===== src/rtl/vga_rx_monitor_pkg.sv =====
// Shared 640x480 timing constants, receiver state encoding and the pixel signature step.
// Also used by the VGA controller so both ends agree on the format.
package vga_rx_monitor_pkg;

   typedef enum logic [1:0] {SEARCH, ALIGN, LOCKED} rxState_t;

   localparam int H_ACTIVE = 640;
   localparam int H_FRONT  = 16;
   localparam int H_SYNC   = 96;
   localparam int H_BACK   = 48;
   localparam int H_TOTAL  = H_ACTIVE + H_FRONT + H_SYNC + H_BACK;
   localparam int V_ACTIVE = 480;
   localparam int V_FRONT  = 10;
   localparam int V_SYNC   = 2;
   localparam int V_BACK   = 33;
   localparam int V_TOTAL  = V_ACTIVE + V_FRONT + V_SYNC + V_BACK;

   // Rotate left by one, then fold in the new pixel.
   function automatic logic [23:0] sigStep(input logic [23:0] sig, input logic [23:0] rgb);
      return {sig[22:0], sig[23]} ^ rgb;
   endfunction

endpackage


===== src/rtl/vga_rx_monitor_if.sv =====
// Video bundle tapped from the VGA output registers: pixel strobe, syncs, blanking and colour.
interface vga_rx_monitor_if;
   logic        pix_en;
   logic        hs;
   logic        vs;
   logic        blank_n;
   logic [23:0] rgb;

   modport master (output pix_en, hs, vs, blank_n, rgb);
   modport slave  (input  pix_en, hs, vs, blank_n, rgb);
endinterface


===== src/rtl/vga_rx_monitor_edge.sv =====
// pix_en-qualified sampling of the video bundle; flags sync assertions against the previous sample.
module vga_edge_sampler #(
   parameter bit SYNC_POL = 1'b0
) (
   input  logic            CLOCK_50,
   input  logic            reset,
   vga_rx_monitor_if.slave vid,
   output logic            smpStb,
   output logic            hsAssert,
   output logic            vsAssert,
   output logic            smpActive,
   output logic [23:0]     smpRgb
);
   logic hsPrev;
   logic vsPrev;

   // Previous levels start deasserted so a sync held asserted through reset still counts.
   always_ff @(posedge CLOCK_50 or posedge reset) begin
      if (reset) begin
         hsPrev <= ~SYNC_POL;
         vsPrev <= ~SYNC_POL;
      end else if (vid.pix_en) begin
         hsPrev <= vid.hs;
         vsPrev <= vid.vs;
      end
   end

   assign smpStb    = vid.pix_en;
   assign hsAssert  = vid.pix_en && (vid.hs == SYNC_POL) && (hsPrev != SYNC_POL);
   assign vsAssert  = vid.pix_en && (vid.vs == SYNC_POL) && (vsPrev != SYNC_POL);
   assign smpActive = vid.pix_en && vid.blank_n;
   assign smpRgb    = vid.rgb;
endmodule


===== src/rtl/vga_rx_monitor.sv =====
// Receive-side VGA monitor: recovers pixel coordinates, measures line/frame timing,
// checks it against the expected format and produces a per-frame pixel signature.
//   state  | meaning
//   SEARCH | no VS seen since reset, frame boundaries unknown
//   ALIGN  | framed, last closed frame was bad or none closed yet
//   LOCKED | last closed frame matched the format
module vga_rx_monitor #(
   parameter int H_ACTIVE = vga_rx_monitor_pkg::H_ACTIVE,
   parameter int V_ACTIVE = vga_rx_monitor_pkg::V_ACTIVE,
   parameter int H_TOTAL  = vga_rx_monitor_pkg::H_TOTAL,
   parameter int V_TOTAL  = vga_rx_monitor_pkg::V_TOTAL,
   parameter bit SYNC_POL = 1'b0,
   parameter int CW       = 10
) (
   input  logic            CLOCK_50,
   input  logic            reset,
   vga_rx_monitor_if.slave vid,
   output logic            pix_valid,
   output logic [CW-1:0]   pix_x,
   output logic [CW-1:0]   pix_y,
   output logic [23:0]     pix_rgb,
   output logic [CW-1:0]   line_len,
   output logic [CW-1:0]   frame_lines,
   output logic [23:0]     frame_sig,
   output logic            frame_done,
   output logic            fmt_err,
   output logic            locked
);
   import vga_rx_monitor_pkg::*;

   localparam logic [18:0] ACT_FRAME = 19'(H_ACTIVE * V_ACTIVE);

   function automatic logic [CW-1:0] satInc(input logic [CW-1:0] v);
      return (&v) ? v : v + 1'b1;
   endfunction

   logic          smpStb, hsA, vsA, act;
   logic [23:0]   smpRgb;
   logic [CW-1:0] hCnt, xCnt, yCnt, vCnt;
   logic [CW-1:0] lenNow, linesNow;
   logic          lineHasAct, badLine, badNow, frameGood;
   logic [18:0]   actCnt;
   logic [23:0]   sig;
   rxState_t      state, stateNext;

   vga_edge_sampler #(.SYNC_POL(SYNC_POL)) u_sampler (
      .CLOCK_50  (CLOCK_50),
      .reset     (reset),
      .vid       (vid),
      .smpStb    (smpStb),
      .hsAssert  (hsA),
      .vsAssert  (vsA),
      .smpActive (act),
      .smpRgb    (smpRgb)
   );

   // A line closing on the VS sample is folded into the frame it ends.
   always_comb begin
      lenNow    = satInc(hCnt);
      linesNow  = hsA ? satInc(vCnt) : vCnt;
      badNow    = badLine || (hsA && (lenNow != CW'(H_TOTAL)));
      frameGood = (linesNow == CW'(V_TOTAL)) && !badNow && (actCnt == ACT_FRAME);
      stateNext = state;
      if (vsA) begin
         case (state)
            SEARCH:  stateNext = ALIGN;
            ALIGN:   if (frameGood) stateNext = LOCKED;
            LOCKED:  if (!frameGood) stateNext = ALIGN;
            default: stateNext = SEARCH;
         endcase
      end
   end

   always_ff @(posedge CLOCK_50 or posedge reset) begin
      if (reset) state <= SEARCH;
      else       state <= stateNext;
   end

   assign locked = (state == LOCKED);

   always_ff @(posedge CLOCK_50 or posedge reset) begin
      if (reset) begin
         pix_valid   <= 1'b0;
         pix_x       <= '0;
         pix_y       <= '0;
         pix_rgb     <= '0;
         line_len    <= '0;
         frame_lines <= '0;
         frame_sig   <= '0;
         frame_done  <= 1'b0;
         fmt_err     <= 1'b0;
         hCnt        <= '0;
         xCnt        <= '0;
         yCnt        <= '0;
         vCnt        <= '0;
         lineHasAct  <= 1'b0;
         badLine     <= 1'b0;
         actCnt      <= '0;
         sig         <= '0;
      end else begin
         pix_valid  <= 1'b0;
         frame_done <= 1'b0;
         fmt_err    <= 1'b0;
         if (smpStb) begin
            hCnt <= satInc(hCnt);
            if (act) begin
               pix_valid  <= 1'b1;
               pix_x      <= xCnt;
               pix_y      <= yCnt;
               pix_rgb    <= smpRgb;
               xCnt       <= satInc(xCnt);
               lineHasAct <= 1'b1;
               actCnt     <= (&actCnt) ? actCnt : actCnt + 1'b1;
               sig        <= sigStep(sig, smpRgb);
            end
            if (hsA) begin
               line_len   <= lenNow;
               hCnt       <= '0;
               xCnt       <= '0;
               vCnt       <= linesNow;
               badLine    <= badNow;
               lineHasAct <= act;
               if (lineHasAct) yCnt <= satInc(yCnt);
            end
            if (vsA) begin
               frame_lines <= linesNow;
               frame_sig   <= sig;
               vCnt        <= '0;
               yCnt        <= '0;
               badLine     <= 1'b0;
               actCnt      <= '0;
               sig         <= '0;
               if (state != SEARCH) begin
                  frame_done <= 1'b1;
                  fmt_err    <= !frameGood;
               end
            end
         end
      end
   end
endmodule


===== src/flat_wrapper.sv =====
// flat-port wrapper written by rule: the top's interface ports become plain ports
module vga_rx_monitor_flat import vga_rx_monitor_pkg::*;
#(
   parameter int H_ACTIVE = vga_rx_monitor_pkg::H_ACTIVE,
   parameter int V_ACTIVE = vga_rx_monitor_pkg::V_ACTIVE,
   parameter int H_TOTAL  = vga_rx_monitor_pkg::H_TOTAL,
   parameter int V_TOTAL  = vga_rx_monitor_pkg::V_TOTAL,
   parameter bit SYNC_POL = 1'b0,
   parameter int CW       = 10
)
  (CLOCK_50, reset, pix_valid, pix_x, pix_y, pix_rgb, line_len, frame_lines, frame_sig, frame_done, fmt_err, locked, vid_pix_en, vid_hs, vid_vs, vid_blank_n, vid_rgb);
  vga_rx_monitor_if vid_i ();
  input  logic CLOCK_50;
  input  logic reset;
  output logic pix_valid;
  output logic [CW-1:0] pix_x;
  output logic [CW-1:0] pix_y;
  output logic [23:0] pix_rgb;
  output logic [CW-1:0] line_len;
  output logic [CW-1:0] frame_lines;
  output logic [23:0] frame_sig;
  output logic frame_done;
  output logic fmt_err;
  output logic locked;
  input wire logic [$bits(vid_i.pix_en)-1:0] vid_pix_en;
  input wire logic [$bits(vid_i.hs)-1:0] vid_hs;
  input wire logic [$bits(vid_i.vs)-1:0] vid_vs;
  input wire logic [$bits(vid_i.blank_n)-1:0] vid_blank_n;
  input wire logic [$bits(vid_i.rgb)-1:0] vid_rgb;
  assign vid_i.pix_en = vid_pix_en;
  assign vid_i.hs = vid_hs;
  assign vid_i.vs = vid_vs;
  assign vid_i.blank_n = vid_blank_n;
  assign vid_i.rgb = vid_rgb;
  vga_rx_monitor #(.H_ACTIVE(H_ACTIVE), .V_ACTIVE(V_ACTIVE), .H_TOTAL(H_TOTAL), .V_TOTAL(V_TOTAL), .SYNC_POL(SYNC_POL), .CW(CW)) u_core (.CLOCK_50(CLOCK_50), .reset(reset), .vid(vid_i), .pix_valid(pix_valid), .pix_x(pix_x), .pix_y(pix_y), .pix_rgb(pix_rgb), .line_len(line_len), .frame_lines(frame_lines), .frame_sig(frame_sig), .frame_done(frame_done), .fmt_err(fmt_err), .locked(locked));
endmodule

===== config.mk =====
export PLATFORM = asap7
export DESIGN_NAME = vga_rx_monitor_flat
export DESIGN_NICKNAME = d
export VERILOG_FILES = /design/src/rtl/vga_rx_monitor_pkg.sv /design/src/rtl/vga_rx_monitor_if.sv /design/src/rtl/vga_rx_monitor_edge.sv /design/src/rtl/vga_rx_monitor.sv /design/src/flat_wrapper.sv
export SDC_FILE = /design/constraint.sdc
export NUM_CORES = 1
export LEC_CHECK = 0
export BUFFER_PORTS_ARGS = -buffer_cell BUFx2_ASAP7_75t_R
export CORE_AREA = 1 1 19.1 19.3
export CORNER = BC
export CTS_CLUSTER_DIAMETER = 20
export CTS_CLUSTER_SIZE = 10
export DETAILED_ROUTE_END_ITERATION = 6
export DIE_AREA = 0 0 20.1 20.3
export SYNTH_ARGS = -nofsm -noshare
export SYNTH_HDL_FRONTEND = slang
export SYNTH_SLANG_ARGS = --single-unit

===== constraint.sdc =====
# times in ps, capacitances in fF
create_clock -name CLOCK_50 -period 600 [get_ports CLOCK_50]
set_input_delay 120 -clock CLOCK_50 [delete_from_list [all_inputs] [get_ports CLOCK_50]]
set_output_delay 120 -clock CLOCK_50 [all_outputs]
set_load 5 [all_outputs]

### Word level (Yosys, flattened, before mapping)

Index checks and enable logic that the tools add are counted.

| word-level totals | value |
|---|---|
| output and inout bits | 92 |
| bits in registers | 180 |
| logic and storage cells | 103 |
| input bits | 30 |

| operators by class | value |
|---|---|
| reduce and logical (&&, ||, !) cells | 32 |
| add/sub/neg operators | 5 |
| equality and inequality tests | 10 |
| bitwise logic cells | 3 |
| muxes and demuxes | 33 |

Operators with widths:

| cell | count |
|---|---|
| $mux W10 | 13 |
| $mux W19 | 3 |
| $mux W24 | 2 |
| $add A10 B1 Y10 const B | 4 |
| $reduce_and A10 Y1 | 4 |
| $xor A24 B24 Y24 | 1 |
| $add A19 B1 Y19 const B | 1 |
| $eq A19 B19 Y1 const B | 1 |
| $reduce_and A19 Y1 | 1 |
| $mux W1 | 12 |
| $reduce_and A2 Y1 | 6 |
| $eq A10 B10 Y1 const B | 1 |
| $ne A10 B10 Y1 const B | 1 |
| $reduce_bool A2 Y1 | 5 |
| $reduce_and A3 Y1 | 3 |
| $logic_and A1 B1 Y1 | 8 |
| $ne A2 B2 Y1 const B | 3 |
| $pmux W2 S3 | 1 |
| $mux W2 | 2 |
| $ne A2 B1 Y1 const B | 2 |
| $reduce_and A4 Y1 | 1 |
| $eq A2 B1 Y1 const B | 1 |
| $eq A2 B2 Y1 const B | 1 |
| $logic_not A1 Y1 | 2 |
| other kinds (3) | 4 |

### Depth between registers and ports, before layout

Gate-level depths: netlist of run 1.

| logic depth | value |
|---|---|
| depth after elaboration | 12 |
| mapped depth | 9 |
| mapped depth without buffers | 7 |

### Cells and area by module

A second synthesis of run 1 with hierarchy kept.

| second synthesis, totals | value |
|---|---|
| cell total of the unflattened synthesis | 886 |
| area total of the unflattened synthesis | 133.509 um^2 |

Modules (own cells, without submodules):

| module | area an instance (um^2) | times used | cells each | seq. area each (um^2) |
|---|---|---|---|---|
| vga_rx_monitor | 130.024 | 1 | 846 | 67.476 |
| vga_edge_sampler | 3.485 | 1 | 40 | 0.758 |

### Worst setup path after synthesis of run 1

No wires, ideal clock.

| path | value |
|---|---|
| path type | input -> register |
| start | input vid_pix_en |
| end | register u_core.yCnt[6] |
| data arrival time | 289.4 ps |
| setup time | 14.6 ps |
| setup slack | 296.0 ps |
| required time | 585.4 ps |
| stages | 7 |
| buffers on the path | 1 |
| cell sequence | BUFx2 AND5x1 OAI21x1 OR3x1 OR4x1 XOR2x2 AND2x2 |

| between the ends | value |
|---|---|
| word-level cells in the longest chain between the ends | 4 |
| elaborated cells between the ends (all ways) | 9 |
| those cells by class | eq/ne (1); mux (1); reduce/logical (7) |

Ends and longest elaborated chain:

| item | RTL line | source |
|---|---|---|
| start: declaration | flat_wrapper.sv:25 | `input wire logic [$bits(vid_i.pix_en)-1:0] vid_pix_en;` |
| $logic_and A1 B1 Y1, on equally long branches (2 in a row) | vga_rx_monitor_edge.sv:30, vga_rx_monitor_edge.sv:29 |  |
| $ne A2 B2 Y1 (no source line) or $reduce_bool A2 Y1 (tied branches) | -- |  |
| $reduce_and A4 Y1 (no source line) | -- |  |
| end signal: assignment | vga_rx_monitor.sv:123 | `if (lineHasAct) yCnt <= satInc(yCnt);` |
| end: declaration | vga_rx_monitor.sv:39 | `logic [CW-1:0] hCnt, xCnt, yCnt, vCnt;` |

Parallel ways exist; a longest one is shown, timed or not.
A chain may end at the register's enable or synchronous reset.

### Final worst setup path of run 1

| path | value |
|---|---|
| start | input vid_pix_en |
| end | register u_core.yCnt[8] |

Same word-level chain as after synthesis.

==> impl_table.tex, run 1 <==
\begin{tabular}{lr}
\hline
Metric & Value \\
\hline
\multicolumn{2}{l}{\textbf{Run status}} \\
Outcome & completed \\
\multicolumn{2}{l}{\textbf{Timing}} \\
Final TNS setup & 0 ps \\
Final cycle utilization of the critical path & approximately three fifths \\
RSZ-0062 raised after global routing & no \\
Fin Clk Skew & about 5.4 ps \\
Max-slew headroom at the worst pin & $\sim$35\% \\
Minimum clock period & 363.1 ps \\
Final Hold Fails & 0 \\
Final setup violating endpoints & 0 \\
Timing-limited maximum frequency & 2754 MHz \\
Transition time of the tightest slew-check pin & 206.4 ps \\
Final Slew Violations & 0 \\
\multicolumn{2}{l}{\textbf{Finish}} \\
Share of layout cells above drive strength 1 & 34.38\% \\
Antenna cell count & 0 \\
Fillers & between 1500 and 2000 \\
Sequential Area & 68.23 um2 \\
Number of non-filler instances in the completed layout & 1280 \\
Total area of multi-input combinational cells & 52.09 um2 \\
Share of the core filled with cells in the final layout & between 40\% and 50\% \\
Number of nets in the layout & 1163 \\
Post-route cell area & 153.4 um2 \\
Area growth, synth to finish & 19.17\% \\
\multicolumn{2}{l}{\textbf{Pwr}} \\
Total power per unit cell area & 8227 mW/mm2 \\
Pleak & about 73 nW \\
Total power after layout & about 1.3 mW \\
Peak ir drop on the vdd network & roughly 2.3 mV \\
\multicolumn{2}{l}{\textbf{Floorplan}} \\
Initial Utilization & 39.46\% \\
Die area & 408.0 um2 \\
IO Pins & around 120 \\
Horizontal die dimension & 20.10 um \\
Row count & 67 \\
Die height & 20.30 um \\
Placeable core region & 326.3 um2 \\
\multicolumn{2}{l}{\textbf{Setup path}} \\
Slowest cell on crit path & OR3x1\_ASAP7\_75t\_R \\
Max Fanout on Critical Path & 24 \\
Slowest stage delay, CP & 84 ps \\
Depth of the most critical reg-to-reg path & 7 \\
Crit path arrival time & 409 ps \\
Critical Path, Cell by Cell & BUFx2 -> INVx1 -> OR3x1 -> OR4x1 -> OR2x2 -> XOR2x2 -> AND2x2 \\
Launching point of the worst reg2reg path & u\_core.actCnt[0] \\
R2R Setup Slk & 286 ps \\
Path type of the worst setup path & in -> reg \\
Setup crit start & vid\_pix\_en \\
Crit path launch type & primary input \\
Crit end category & register \\
Required @ worst endpoint & about 650 ps \\
Worst flop-to-flop path endpoint & u\_core.actCnt[3] \\
\multicolumn{2}{l}{\textbf{Clocking}} \\
Total clock buffers created by CTS & 17 \\
Number of sinks on the clock net & 180 \\
CTS Hold Bufs & 0 \\
Clock Pin Slew Worst Setup and Hold Paths & 15 ps \\
CTS Buffer Depth & 2 \\
Master cell of the clock root buffer & BUFx4\_ASAP7\_75t\_R \\
Clock latency on the worst-skew pair & roughly 66 ps \\
CTS-repair resized insts & 0 \\
CTS tree & built \\
Number of H-tree levels & 4 \\
Count of buffers added by post-CTS timing repair for setup & 0 \\
\multicolumn{2}{l}{\textbf{Synthesis}} \\
Share of the synthesized area in the top cell type & roughly 53\% \\
Avg Cell Area, Syn & 0.1515 um2 \\
Post-Synthesis Cell Area & 128.7 um2 \\
Proportion of synthesized chip area in sequential cells & $\sim$53\% \\
Gate count after technology mapping & 850 \\
Number of different library cells in the post-synthesis netlist & 33 \\
Count of synthesis-stage warnings from yosys & 1 \\
Leading cell types by total area after synthesis & DFFASRHQNx1\_ASAP7\_75t\_R (53\%), OA21x2\_ASAP7\_75t\_R (7.0\%), NAND2x1\_ASAP7\_75t\_R (6.3\%) \\
Cell accounting for the most synthesized area & DFFASRHQNx1\_ASAP7\_75t\_R \\
Yosys reg bits & 180 \\
\multicolumn{2}{l}{\textbf{Min path}} \\
Class of the tightest hold or removal check & reg -> reg \\
Hold Crit Depth & 1 \\
Hold path startpoint & u\_core.frame\_lines[8] \\
Worst Hold Endpoint & u\_core.frame\_lines[8] \\
\multicolumn{2}{l}{\textbf{Placed design}} \\
Post-detail-place hpwl & 1.658 mm \\
Cell count after placement & 1248 \\
Port bufs & 121 \\
Placed cell area & 146.8 um2 \\
Global placement routability congestion & 0.5352 \\
\multicolumn{2}{l}{\textbf{Drt}} \\
Starting DRT DRC Count & 171 \\
DRC errors left & 0 \\
Number of vias in the routed layout & 8460 \\
Vias per inst & about 6.6 \\
Final antenna-violating net count & 0 \\
1st-pass router iterations & 4 \\
Wire length after detailed routing & 2.461 mm \\
Average wire length per cell after detail routing & $\sim$1.9 um \\
\multicolumn{2}{l}{\textbf{Global routing}} \\
Number of global-route vias before repair & 7827 \\
Gr ovfl total & 0 \\
Wire length of the first global-routing pass & 3.929 mm \\
Pin count of the biggest net entering global routing & 77 \\
Overall Global Routing Usage & 7.442\% \\
\multicolumn{2}{l}{\textbf{Flow run}} \\
Max-cap violations & 0 \\
\hline
\end{tabular}
-- state kept, by name (all words and copies together), names as in the netlist --
signal                   cells
u_core.frame_sig            24
u_core.pix_rgb              24
u_core.sig                  24
u_core.actCnt               19
u_core.frame_lines          10
u_core.hCnt                 10
u_core.line_len             10
u_core.pix_x                10
u_core.pix_y                10
u_core.vCnt                 10
u_core.xCnt                 10
u_core.yCnt                 10
u_core.state                 2
u_core.badLine               1
u_core.fmt_err               1
u_core.frame_done            1
u_core.lineHasAct            1
u_core.pix_valid             1
u_core.u_sampler.hsPrev      1
u_core.u_sampler.vsPrev      1
-- cells in the final DEF (no fill, tap or decap), drive strengths merged --
cell type	count
OA31	1
AOI22	1
NAND3	2
NOR3	2
OA211	36
TIEHI	180
OR5	7
OR2	34
DFFASRHQN	180
BUF	146
NOR2	18
NAND2	92
OAI21	20
AND4	10
OR4	21
AND2	29
OR3	33
AOI21	14
OAI22	3
AND3	31
XNOR2	25
AO21	23
INV	127
AOI211	1
XOR2	12
CKINVDC	7
OA21	88
AND5	3
-- per-layer routing --
metal  vias to the layer above  wire (um)  track usage [%]
M1                        3169          -                -
M2                        4859       1024            17.50
M3                         353       1190            14.89
M4                          79        173            2.004
M5                           0         72            2.062
M6                           0          0                0
M7                           -          0                0
-- worst max-delay path, delay by kind of cell --
family        cells  cell delay [ps]
simple gates      4              167
xor+xnor          1               24
buf+inv           2               89
-- synthesized netlist by cell type (all sizes together) --
master and count:
AO21 23, OAI22 3, OR5 7, NAND2 92, NAND3 2, XOR2 12, AOI22 1, BUF 43
AOI21 14, OA21 88, XNOR2 25, OR3 33, OR4 21, AND5 3, DFFASRHQN 180, OA211 36
OR2 34, AND2 29, TIEHI 1, OA31 1, AOI211 1, NOR3 2, INV 120, NOR2 18
OAI21 20, AND4 10, AND3 31
-- how the worst max path moves through the flow --
| stage | end | slack [ps] |
|---|---|---|
| 2_1_floorplan | u_core.u_sampler.hsPrev | 12 |
| 3_3_place_gp | u_core.yCnt[8] | 180 |
| 3_5_place_dp | u_core.yCnt[8] | 177 |
| 4_1_cts | u_core.yCnt[8] | 241 |
| 5_1_grt | u_core.yCnt[8] | 231 |
| 6_report | u_core.yCnt[8] | 237 |
-- area by class of cell --
class / instances / share of cell area [%]
Tie cell: 180 / 5.132
Inverter: 120 / 3.450
Clock buffer: 18 / 2.347
Tap cell: 134 / 2.547
Timing Repair Buffer: 128 / 6.148
Multi-Input combinational cell: 506 / 33.95
Sequential cell: 180 / 44.47
Clock inverter: 14 / 1.948
-- through the flow --
stage          hold WS [ps]  setup slack (ps)
6_report              38.05             236.9
5_1_grt               39.10             231.2
4_1_cts               38.44             241.3
3_5_place_dp          38.21             177.5
3_3_place_gp          39.00             180.3
2_1_floorplan         36.87             12.32
-- power by group --
part / leakage (nW) / internal [mW] / total [mW] / switching (mW)
registers: 20.3 / 0.448 / 0.505 / 0.0571
clock network: 4.75 / 0.190 / 0.392 / 0.203
logic: 47.6 / 0.169 / 0.365 / 0.195
total: 72.7 / 0.807 / 1.26 / 0.455
-- cells by family (layout without fill, tap and decap cells) --
family,after synthesis,count (layout),synth area share [%]
DFF,180,180,53.00
and+or+nand+nor,282,282,20.12
buffers and inverters,163,280,6.569
xor gates and xnor gates,37,37,4.632
other,1,180,0.03398
AOI/OAI and AO/OA,187,187,15.64
(Power assumes the default switching activity.)
==> run 2, diff against run 1 <==
- clock period: 600 -> 300 ps (I/O delays scaled with it)
==> run 2 against run 1 <==
  * Cell count rose by 1.1%
  * Non-clock buffer count is 15 higher
  * Wire length fell by 0.20%
  * Register-to-register slack lost 260 ps
  * Clock-buffer cell count increased by 4
  * Via count grew 0.13%
  * Core utilization is essentially flat
  * Global-route usage is essentially flat
  * Die area stayed put
  * Largest cell class unchanged
  * Highest routed layer unchanged
  * Power rose by 100%
==> impl_table.tex, run 2 (synthesized netlist as in run 1, its figures left out) <==
\begin{tabular}{lr}
\hline
Metric & Value \\
\hline
\multicolumn{2}{l}{\textbf{Clocking}} \\
Count of buffers added by post-CTS timing repair for setup & 0 (unchanged) \\
Total clock buffers created by CTS & 17 (unchanged) \\
CTS Buffer Depth & 2 (unchanged) \\
CTS-repair resized insts & 0 (unchanged) \\
Number of sinks on the clock net & 180 (unchanged) \\
Master cell of the clock root buffer & BUFx4\_ASAP7\_75t\_R \\
Number of H-tree levels & 4 (unchanged) \\
Clock latency on the worst-skew pair & 64 ps (about the same) \\
CTS Hold Bufs & 0 (unchanged) \\
Clock Pin Slew Worst Setup and Hold Paths & 14 ps (about the same) \\
CTS tree & built \\
\multicolumn{2}{l}{\textbf{Setup path}} \\
Crit end category & register \\
Crit path arrival time & 324 ps (-85 ps) \\
Worst flop-to-flop path endpoint & u\_core.actCnt[10] \\
R2R Setup Slk & 23 ps (-262 ps) \\
Path type of the worst setup path & reg -> reg \\
Depth of the most critical reg-to-reg path & 8 (+1) \\
Required @ worst endpoint & 348 ps (-298 ps) \\
Launching point of the worst reg2reg path & u\_core.actCnt[2] \\
Crit path launch type & register \\
Max Fanout on Critical Path & 8 (-67\%) \\
\multicolumn{2}{l}{\textbf{Placed design}} \\
Cell count after placement & 1263 (+1.2\%) \\
Placed cell area & 148.4 um2 (+1.1\%) \\
Port bufs & 121 (unchanged) \\
Post-detail-place hpwl & 1.735 mm (+4.7\%) \\
Global placement routability congestion & 0.5584 (+4.3\%) \\
\multicolumn{2}{l}{\textbf{Flow run}} \\
Max-cap violations & 0 (unchanged) \\
\multicolumn{2}{l}{\textbf{Drt}} \\
Vias per inst & 6.546 (-0.95\%) \\
Starting DRT DRC Count & 181 (+5.8\%) \\
M3 wirelength from detailed routing & 1.164 mm (-2.2\%) \\
Detail Route M4 WL & 177 um (+2.3\%) \\
Routed length on M2 & 1.042 mm (+1.8\%) \\
Number of vias in the routed layout & 8471 (+0.13\%) \\
1st-pass router iterations & 4 (unchanged) \\
Average wire length per cell after detail routing & 1.898 um (-1.3\%) \\
DRC errors left & 0 (unchanged) \\
Wire length after detailed routing & 2.456 mm (-0.20\%) \\
Final antenna-violating net count & 0 (unchanged) \\
\multicolumn{2}{l}{\textbf{Timing}} \\
Final Slew Violations & 0 (unchanged) \\
Final TNS setup & 0 ps (unchanged) \\
Minimum clock period & 276.6 ps \\
Final Hold Slack & 17.65 ps (-20.39 ps) \\
Final Hold Fails & 0 (unchanged) \\
Transition time of the tightest slew-check pin & 241.6 ps (+35.19 ps) \\
Timing-limited maximum frequency & around 3600 MHz \\
RSZ-0062 raised after global routing & no \\
Final cycle utilization of the critical path & 92.20\% \\
Fin Clk Skew & 5.360 ps (-0.02074 ps) \\
Final setup violating endpoints & 0 (unchanged) \\
Max-slew headroom at the worst pin & 24.49\% (-11 points) \\
\multicolumn{2}{l}{\textbf{Pwr}} \\
Power share of the combinational group & 29.6\% (+0.7 points) \\
Switching share of power & 33.98\% (-2.1 points) \\
Clock Power Share & 30.5\% (-0.6 points) \\
Total power per unit cell area & 16410 mW/mm2 (+99\%) \\
Pleak & 74.29 nW (+2.2\%) \\
Pint & 1.663 mW (+110\%) \\
Sequential power share & 39.8\% (-0.2 points) \\
Peak ir drop on the vdd network & 4.814 mV (+110\%) \\
Switching pwr & 855.7 uW (+88\%) \\
Total power after layout & 2.518 mW (+100\%) \\
\multicolumn{2}{l}{\textbf{Finish}} \\
Number of nets in the layout & 1178 (+1.3\%) \\
Area growth, synth to finish & 19.24\% (about the same) \\
Post-route cell area & 153.5 um2 (about the same) \\
Highest-count cells in the layout ignoring fill and taps & DFFASRHQNx1\_ASAP7\_75t\_R (180), TIEHIx1\_ASAP7\_75t\_R (180), BUFx2\_ASAP7\_75t\_R (122), INVx1\_ASAP7\_75t\_R (118), NAND2x1\_ASAP7\_75t\_R (91) \\
Antenna cell count & 0 (unchanged) \\
Largest registers & u\_core.frame\_sig (24), u\_core.pix\_rgb (24), u\_core.sig (24) \\
Number of non-filler instances in the completed layout & 1294 (+1.1\%) \\
Share of layout cells above drive strength 1 & 35.17\% (+0.79 points) \\
\multicolumn{2}{l}{\textbf{Floorplan}} \\
Horizontal die dimension & 20.10 um (unchanged) \\
Initial Utilization & 39.46\% (unchanged) \\
Row count & 67 (unchanged) \\
Die area & 408.0 um2 (unchanged) \\
Die height & 20.30 um (unchanged) \\
Placeable core region & 326.3 um2 (unchanged) \\
IO Pins & 122 (unchanged) \\
\multicolumn{2}{l}{\textbf{Min path}} \\
Class of the tightest hold or removal check & in -> async \\
\multicolumn{2}{l}{\textbf{Global routing}} \\
Gr ovfl total & 0 (unchanged) \\
Number of global-route vias before repair & 7702 (-1.6\%) \\
Pin count of the biggest net entering global routing & 81 (+5.2\%) \\
Overall Global Routing Usage & 7.425\% (-0.016 points) \\
Wire length of the first global-routing pass & 3.943 mm (+0.36\%) \\
\multicolumn{2}{l}{\textbf{Run status}} \\
Outcome & completed \\
\hline
\end{tabular}
run 2: power groups by stage:
| stage | registers [mW] | logic (mW) | clock network (mW) |
|---|---|---|---|
| final | 1.00 | 0.746 | 0.769 |
| after floorplan | 1.02 | 0.584 | 0 |
| after global placement | 1.02 | 0.747 | 0 |
| after detailed placement | 1.02 | 0.748 | 0 |
| after CTS | 1.01 | 0.751 | 0.783 |
| after global routing | 1.01 | 0.781 | 0.808 |
run 2: final cells by class:
class,instances,area [um2]
clock buffers,22,4.316
flip-flops and latches,180,68.23
fillers,1718,172.8
inverters,120,5.307
well taps,134,3.907
clock inverters,9,0.8019
repair buffers,143,10.98
tie cells,180,7.873
multi-input cells,506,52.09
run 2: per-stage QoR:
step	utilization (%)	setup WS, ps
final	47.05	23.39
after CTS	47.05	25.01
after floorplan	-	3.067
after global routing	47.05	17.55
after detailed placement	45.48	27.67
after global placement	45.48	29.90
run 2: metal layers:
| metal | share of wire, % | up-vias | track usage, % |
|---|---|---|---|
| M1 | - | 3198 | - |
| M2 | 42 | 4839 | 18.25 |
| M3 | 47 | 358 | 14.21 |
| M4 | 7.2 | 76 | 2.032 |
| M5 | 2.9 | 0 | 2.022 |
| M6 | 0 | 0 | 0 |
| M7 | 0 | - | 0 |
run 2: critical path, stage by stage (launching register included):
cell	delay [ps]
DFFASRHQNx1_ASAP7_75t_R	50
OR4x1_ASAP7_75t_R	36
OR3x2_ASAP7_75t_R	32
OR5x2_ASAP7_75t_R	48
OAI21x1_ASAP7_75t_R	16
BUFx3_ASAP7_75t_R	21
OR3x2_ASAP7_75t_R	18
XOR2x2_ASAP7_75t_R	26
AND2x4_ASAP7_75t_R	13
run 2: how the worst max path moves through the flow:
stage                     cells after the start  slack (ps)                 endpoint             start
after floorplan                               1           3  u_core.u_sampler.hsPrev             reset
after global placement                        8          30         u_core.actCnt[3]  u_core.actCnt[2]
after detailed placement                      8          28          u_core.state[0]        vid_pix_en
after CTS                                     8          25        u_core.actCnt[10]  u_core.actCnt[2]
after global routing                          8          18        u_core.actCnt[10]  u_core.actCnt[2]
final                                         8          23        u_core.actCnt[10]  u_core.actCnt[2]
==> run 3, diff against run 2 <==
- CORE_AREA: 1 1 19.1 19.3 -> 1 1 24.3 15.2
- DIE_AREA: 0 0 20.1 20.3 -> 0 0 25.3 16.2
==> run 3 against run 2 <==
  * Combinational power fell by 0.8%
  * Largest cell class unchanged
  * Clock skew decreased by 0.41 ps
  * First-iteration DRC count down 13%
  * Critical endpoint is now u_core.actCnt[3]
  * Core utilization increased by 0.50 points
==> impl_table.tex, run 3 (synthesized netlist as in run 1, its figures left out) <==
\begin{tabular}{lr}
\hline
Metric & Value \\
\hline
\multicolumn{2}{l}{\textbf{Finish}} \\
Largest registers & u\_core.frame\_sig (24), u\_core.pix\_rgb (24), u\_core.sig (24) \\
Share of layout cells above drive strength 1 & 35.45\% (+0.28 points) \\
Antenna cell count & 0 (unchanged) \\
Number of nets in the layout & 1182 (+0.34\%) \\
Highest-count cells in the layout ignoring fill and taps & DFFASRHQNx1\_ASAP7\_75t\_R (180), TIEHIx1\_ASAP7\_75t\_R (180), BUFx2\_ASAP7\_75t\_R (122), INVx1\_ASAP7\_75t\_R (118), NAND2x1\_ASAP7\_75t\_R (91) \\
Number of non-filler instances in the completed layout & 1269 (-1.9\%) \\
Area growth, synth to finish & 20.69\% \\
Fillers & 1697 (-1.2\%) \\
\multicolumn{2}{l}{\textbf{Setup path}} \\
Worst setup path endpoint & u\_core.actCnt[3] \\
Slowest stage delay, CP & 53 ps (+3 ps) \\
Crit path arrival time & 325 ps (about the same) \\
Crit path launch type & register \\
Max Fanout on Critical Path & 11 (+3) \\
Crit path max-delay family & simple AND/OR/NAND/NOR gates \\
Crit end category & register \\
Slowest cell on crit path & DFFASRHQNx1\_ASAP7\_75t\_R \\
Buf/Inv on CP & 1 (unchanged) \\
Depth of the most critical reg-to-reg path & 8 (unchanged) \\
Most frequent cell on the critical path & OR4x1\_ASAP7\_75t\_R \\
Setup crit start & u\_core.actCnt[1] \\
Cell count along the critical path & 8 (unchanged) \\
Launching point of the worst reg2reg path & u\_core.actCnt[1] \\
Path type of the worst setup path & reg -> reg \\
R2R Setup Slk & 20 ps (-3 ps) \\
Required @ worst endpoint & 345 ps (-2 ps) \\
Critical Path, Cell by Cell & OR4x1 -> OR3x2 -> OR5x2 -> OAI21x1 -> BUFx6f -> OR4x1 -> XOR2x2 -> AND2x2 \\
Worst flop-to-flop path endpoint & u\_core.actCnt[3] \\
\multicolumn{2}{l}{\textbf{Placed design}} \\
Cell count after placement & 1233 (-2.4\%) \\
Port bufs & 121 (unchanged) \\
Post-detail-place hpwl & 1.829 mm (+5.4\%) \\
Pre-CTS setup slack & 9.869 ps (-17.80 ps) \\
Global placement routability congestion & 0.5745 (+2.9\%) \\
\multicolumn{2}{l}{\textbf{Pwr}} \\
Total power per unit cell area & 17660 mW/mm2 (+7.7\%) \\
Pleak & 76.85 nW (+3.4\%) \\
Peak ir drop on the vdd network & 5.254 mV (+9.2\%) \\
Total power after layout & 2.744 mW (+9.0\%) \\
\multicolumn{2}{l}{\textbf{Drt}} \\
Average wire length per cell after detail routing & 2.020 um (+6.5\%) \\
Number of vias in the routed layout & 8713 (+2.9\%) \\
Final antenna-violating net count & 0 (unchanged) \\
Vias per inst & 6.866 (+4.9\%) \\
M3 wirelength from detailed routing & 1.099 mm (-5.6\%) \\
DRC errors left & 0 (unchanged) \\
Detail Route M4 WL & 185 um (+4.5\%) \\
Routed length on M2 & 1.202 mm (+15\%) \\
1st-pass router iterations & 4 (unchanged) \\
Starting DRT DRC Count & 158 (-13\%) \\
Wire length after detailed routing & 2.564 mm (+4.4\%) \\
\multicolumn{2}{l}{\textbf{Floorplan}} \\
Horizontal die dimension & 25.30 um (+26\%) \\
Row count & 52 (-22\%) \\
Die height & 16.20 um (-20\%) \\
Die area & 409.9 um2 (+0.45\%) \\
Placeable core region & 326.8 um2 (+0.15\%) \\
IO Pins & 122 (unchanged) \\
Initial Utilization & 39.40\% (-0.060 points) \\
\multicolumn{2}{l}{\textbf{Timing}} \\
Fin Clk Skew & 4.946 ps (-0.4139 ps) \\
Final Hold Fails & 0 (unchanged) \\
RSZ-0062 raised after global routing & no \\
Max-slew headroom at the worst pin & 59.68\% (+35 points) \\
Final TNS setup & 0 ps (unchanged) \\
Final cycle utilization of the critical path & 93.21\% (+1.0 points) \\
Worst Slack Setup Final & 20.38 ps (-3.009 ps) \\
Minimum clock period & 279.6 ps (+3.009 ps) \\
Final Hold Slack & 16.17 ps (-1.477 ps) \\
Transition time of the tightest slew-check pin & 129.0 ps (-112.6 ps) \\
Final setup violating endpoints & 0 (unchanged) \\
Timing-limited maximum frequency & 3576 MHz (-1.1\%) \\
Final Slew Violations & 0 (unchanged) \\
\multicolumn{2}{l}{\textbf{Clocking}} \\
CTS Buffer Depth & 2 (unchanged) \\
CTS-repair resized insts & 0 (unchanged) \\
Number of H-tree levels & 4 (unchanged) \\
CTS Hold Bufs & 0 (unchanged) \\
CTS tree & built \\
Clock latency on the worst-skew pair & 61 ps (-3 ps) \\
Clock Pin Slew Worst Setup and Hold Paths & 11 ps (-3 ps) \\
Total clock buffers created by CTS & 17 (unchanged) \\
Master cell of the clock root buffer & BUFx8\_ASAP7\_75t\_R \\
Count of buffers added by post-CTS timing repair for setup & 0 (unchanged) \\
Number of sinks on the clock net & 180 (unchanged) \\
\multicolumn{2}{l}{\textbf{Flow run}} \\
Max-cap violations & 0 (unchanged) \\
\multicolumn{2}{l}{\textbf{Run status}} \\
Outcome & completed \\
\multicolumn{2}{l}{\textbf{Global routing}} \\
Pin count of the biggest net entering global routing & 81 (unchanged) \\
Overall Global Routing Usage & 7.785\% (+0.36 points) \\
Gr ovfl total & 0 (unchanged) \\
Wire length of the first global-routing pass & 4.055 mm (+2.8\%) \\
Number of global-route vias before repair & 7606 (-1.2\%) \\
\multicolumn{2}{l}{\textbf{Min path}} \\
Class of the tightest hold or removal check & in -> async \\
\hline
\end{tabular}
run 3: cell types whose count changed in the layout (fill, tap and decap cells not counted), moves of 2 or more:
cell / previous run / this run
BUFx10_ASAP7_75t_R: 16 / 0
BUFx16f_ASAP7_75t_R: 0 / 16
BUFx3_ASAP7_75t_R: 18 / 20
BUFx6f_ASAP7_75t_R: 4 / 6
INVx3_ASAP7_75t_R: 2 / 4
INVx4_ASAP7_75t_R: 5 / 3
run 3: final cells by class:
type,instances,area [um2],share of cell area [%]
flip-flops and latches,180,68.23,43.91
inverters,120,5.307,3.416
clock inverters,12,1.545,0.9947
repair buffers,147,11.45,7.366
tie cells,180,7.873,5.067
clock buffers,20,5.847,3.763
multi-input cells,506,52.09,33.53
well taps,104,3.033,1.952
run 3: per-stage QoR:
step	util, %	instance area [um2]
global placement	45.16	147.6
CTS	47.43	155.0
detailed placement	45.16	147.6
global route	47.55	155.4
finish	47.55	155.4
floorplan	-	136.6
run 3: how the worst min path moves through the flow:
| stage | from | end | slack, ps | depth (start not counted) |
|---|---|---|---|---|
| floorplan | u_core.frame_lines[8] | u_core.frame_lines[8] | 37 | 1 |
| global placement | u_core.frame_lines[7] | u_core.frame_lines[7] | 38 | 1 |
| detailed placement | u_core.frame_lines[7] | u_core.frame_lines[7] | 38 | 1 |
| CTS | reset | u_core.pix_x[1] | 12 | 2 |
| global route | reset | u_core.pix_x[1] | 13 | 2 |
| finish | reset | u_core.pix_x[7] | 16 | 2 |
run 3: worst reg2reg max path: stages (launching register included):
cell and delay (ps):
DFFASRHQNx1_ASAP7_75t_R 53, OR4x1_ASAP7_75t_R 38, OR3x2_ASAP7_75t_R 33, OR5x2_ASAP7_75t_R 49, OAI21x1_ASAP7_75t_R 14, BUFx6f_ASAP7_75t_R 17
OR4x1_ASAP7_75t_R 20, XOR2x2_ASAP7_75t_R 26, AND2x2_ASAP7_75t_R 14
run 3: metal layers:
| layer | GRT usage (%) | part of all wire, % |
|---|---|---|
| M2 | 20.72 | 47 |
| M4 | 2.575 | 7.2 |
| M3 | 13.25 | 43 |
| M7 | 0 | 0 |
| M5 | 2.105 | 3.0 |
| M6 | 0 | 0 |
run 3: power breakdown:
part	internal, mW	switching, mW
logic	0.344	0.396
registers	0.899	0.112
clock network	0.584	0.409
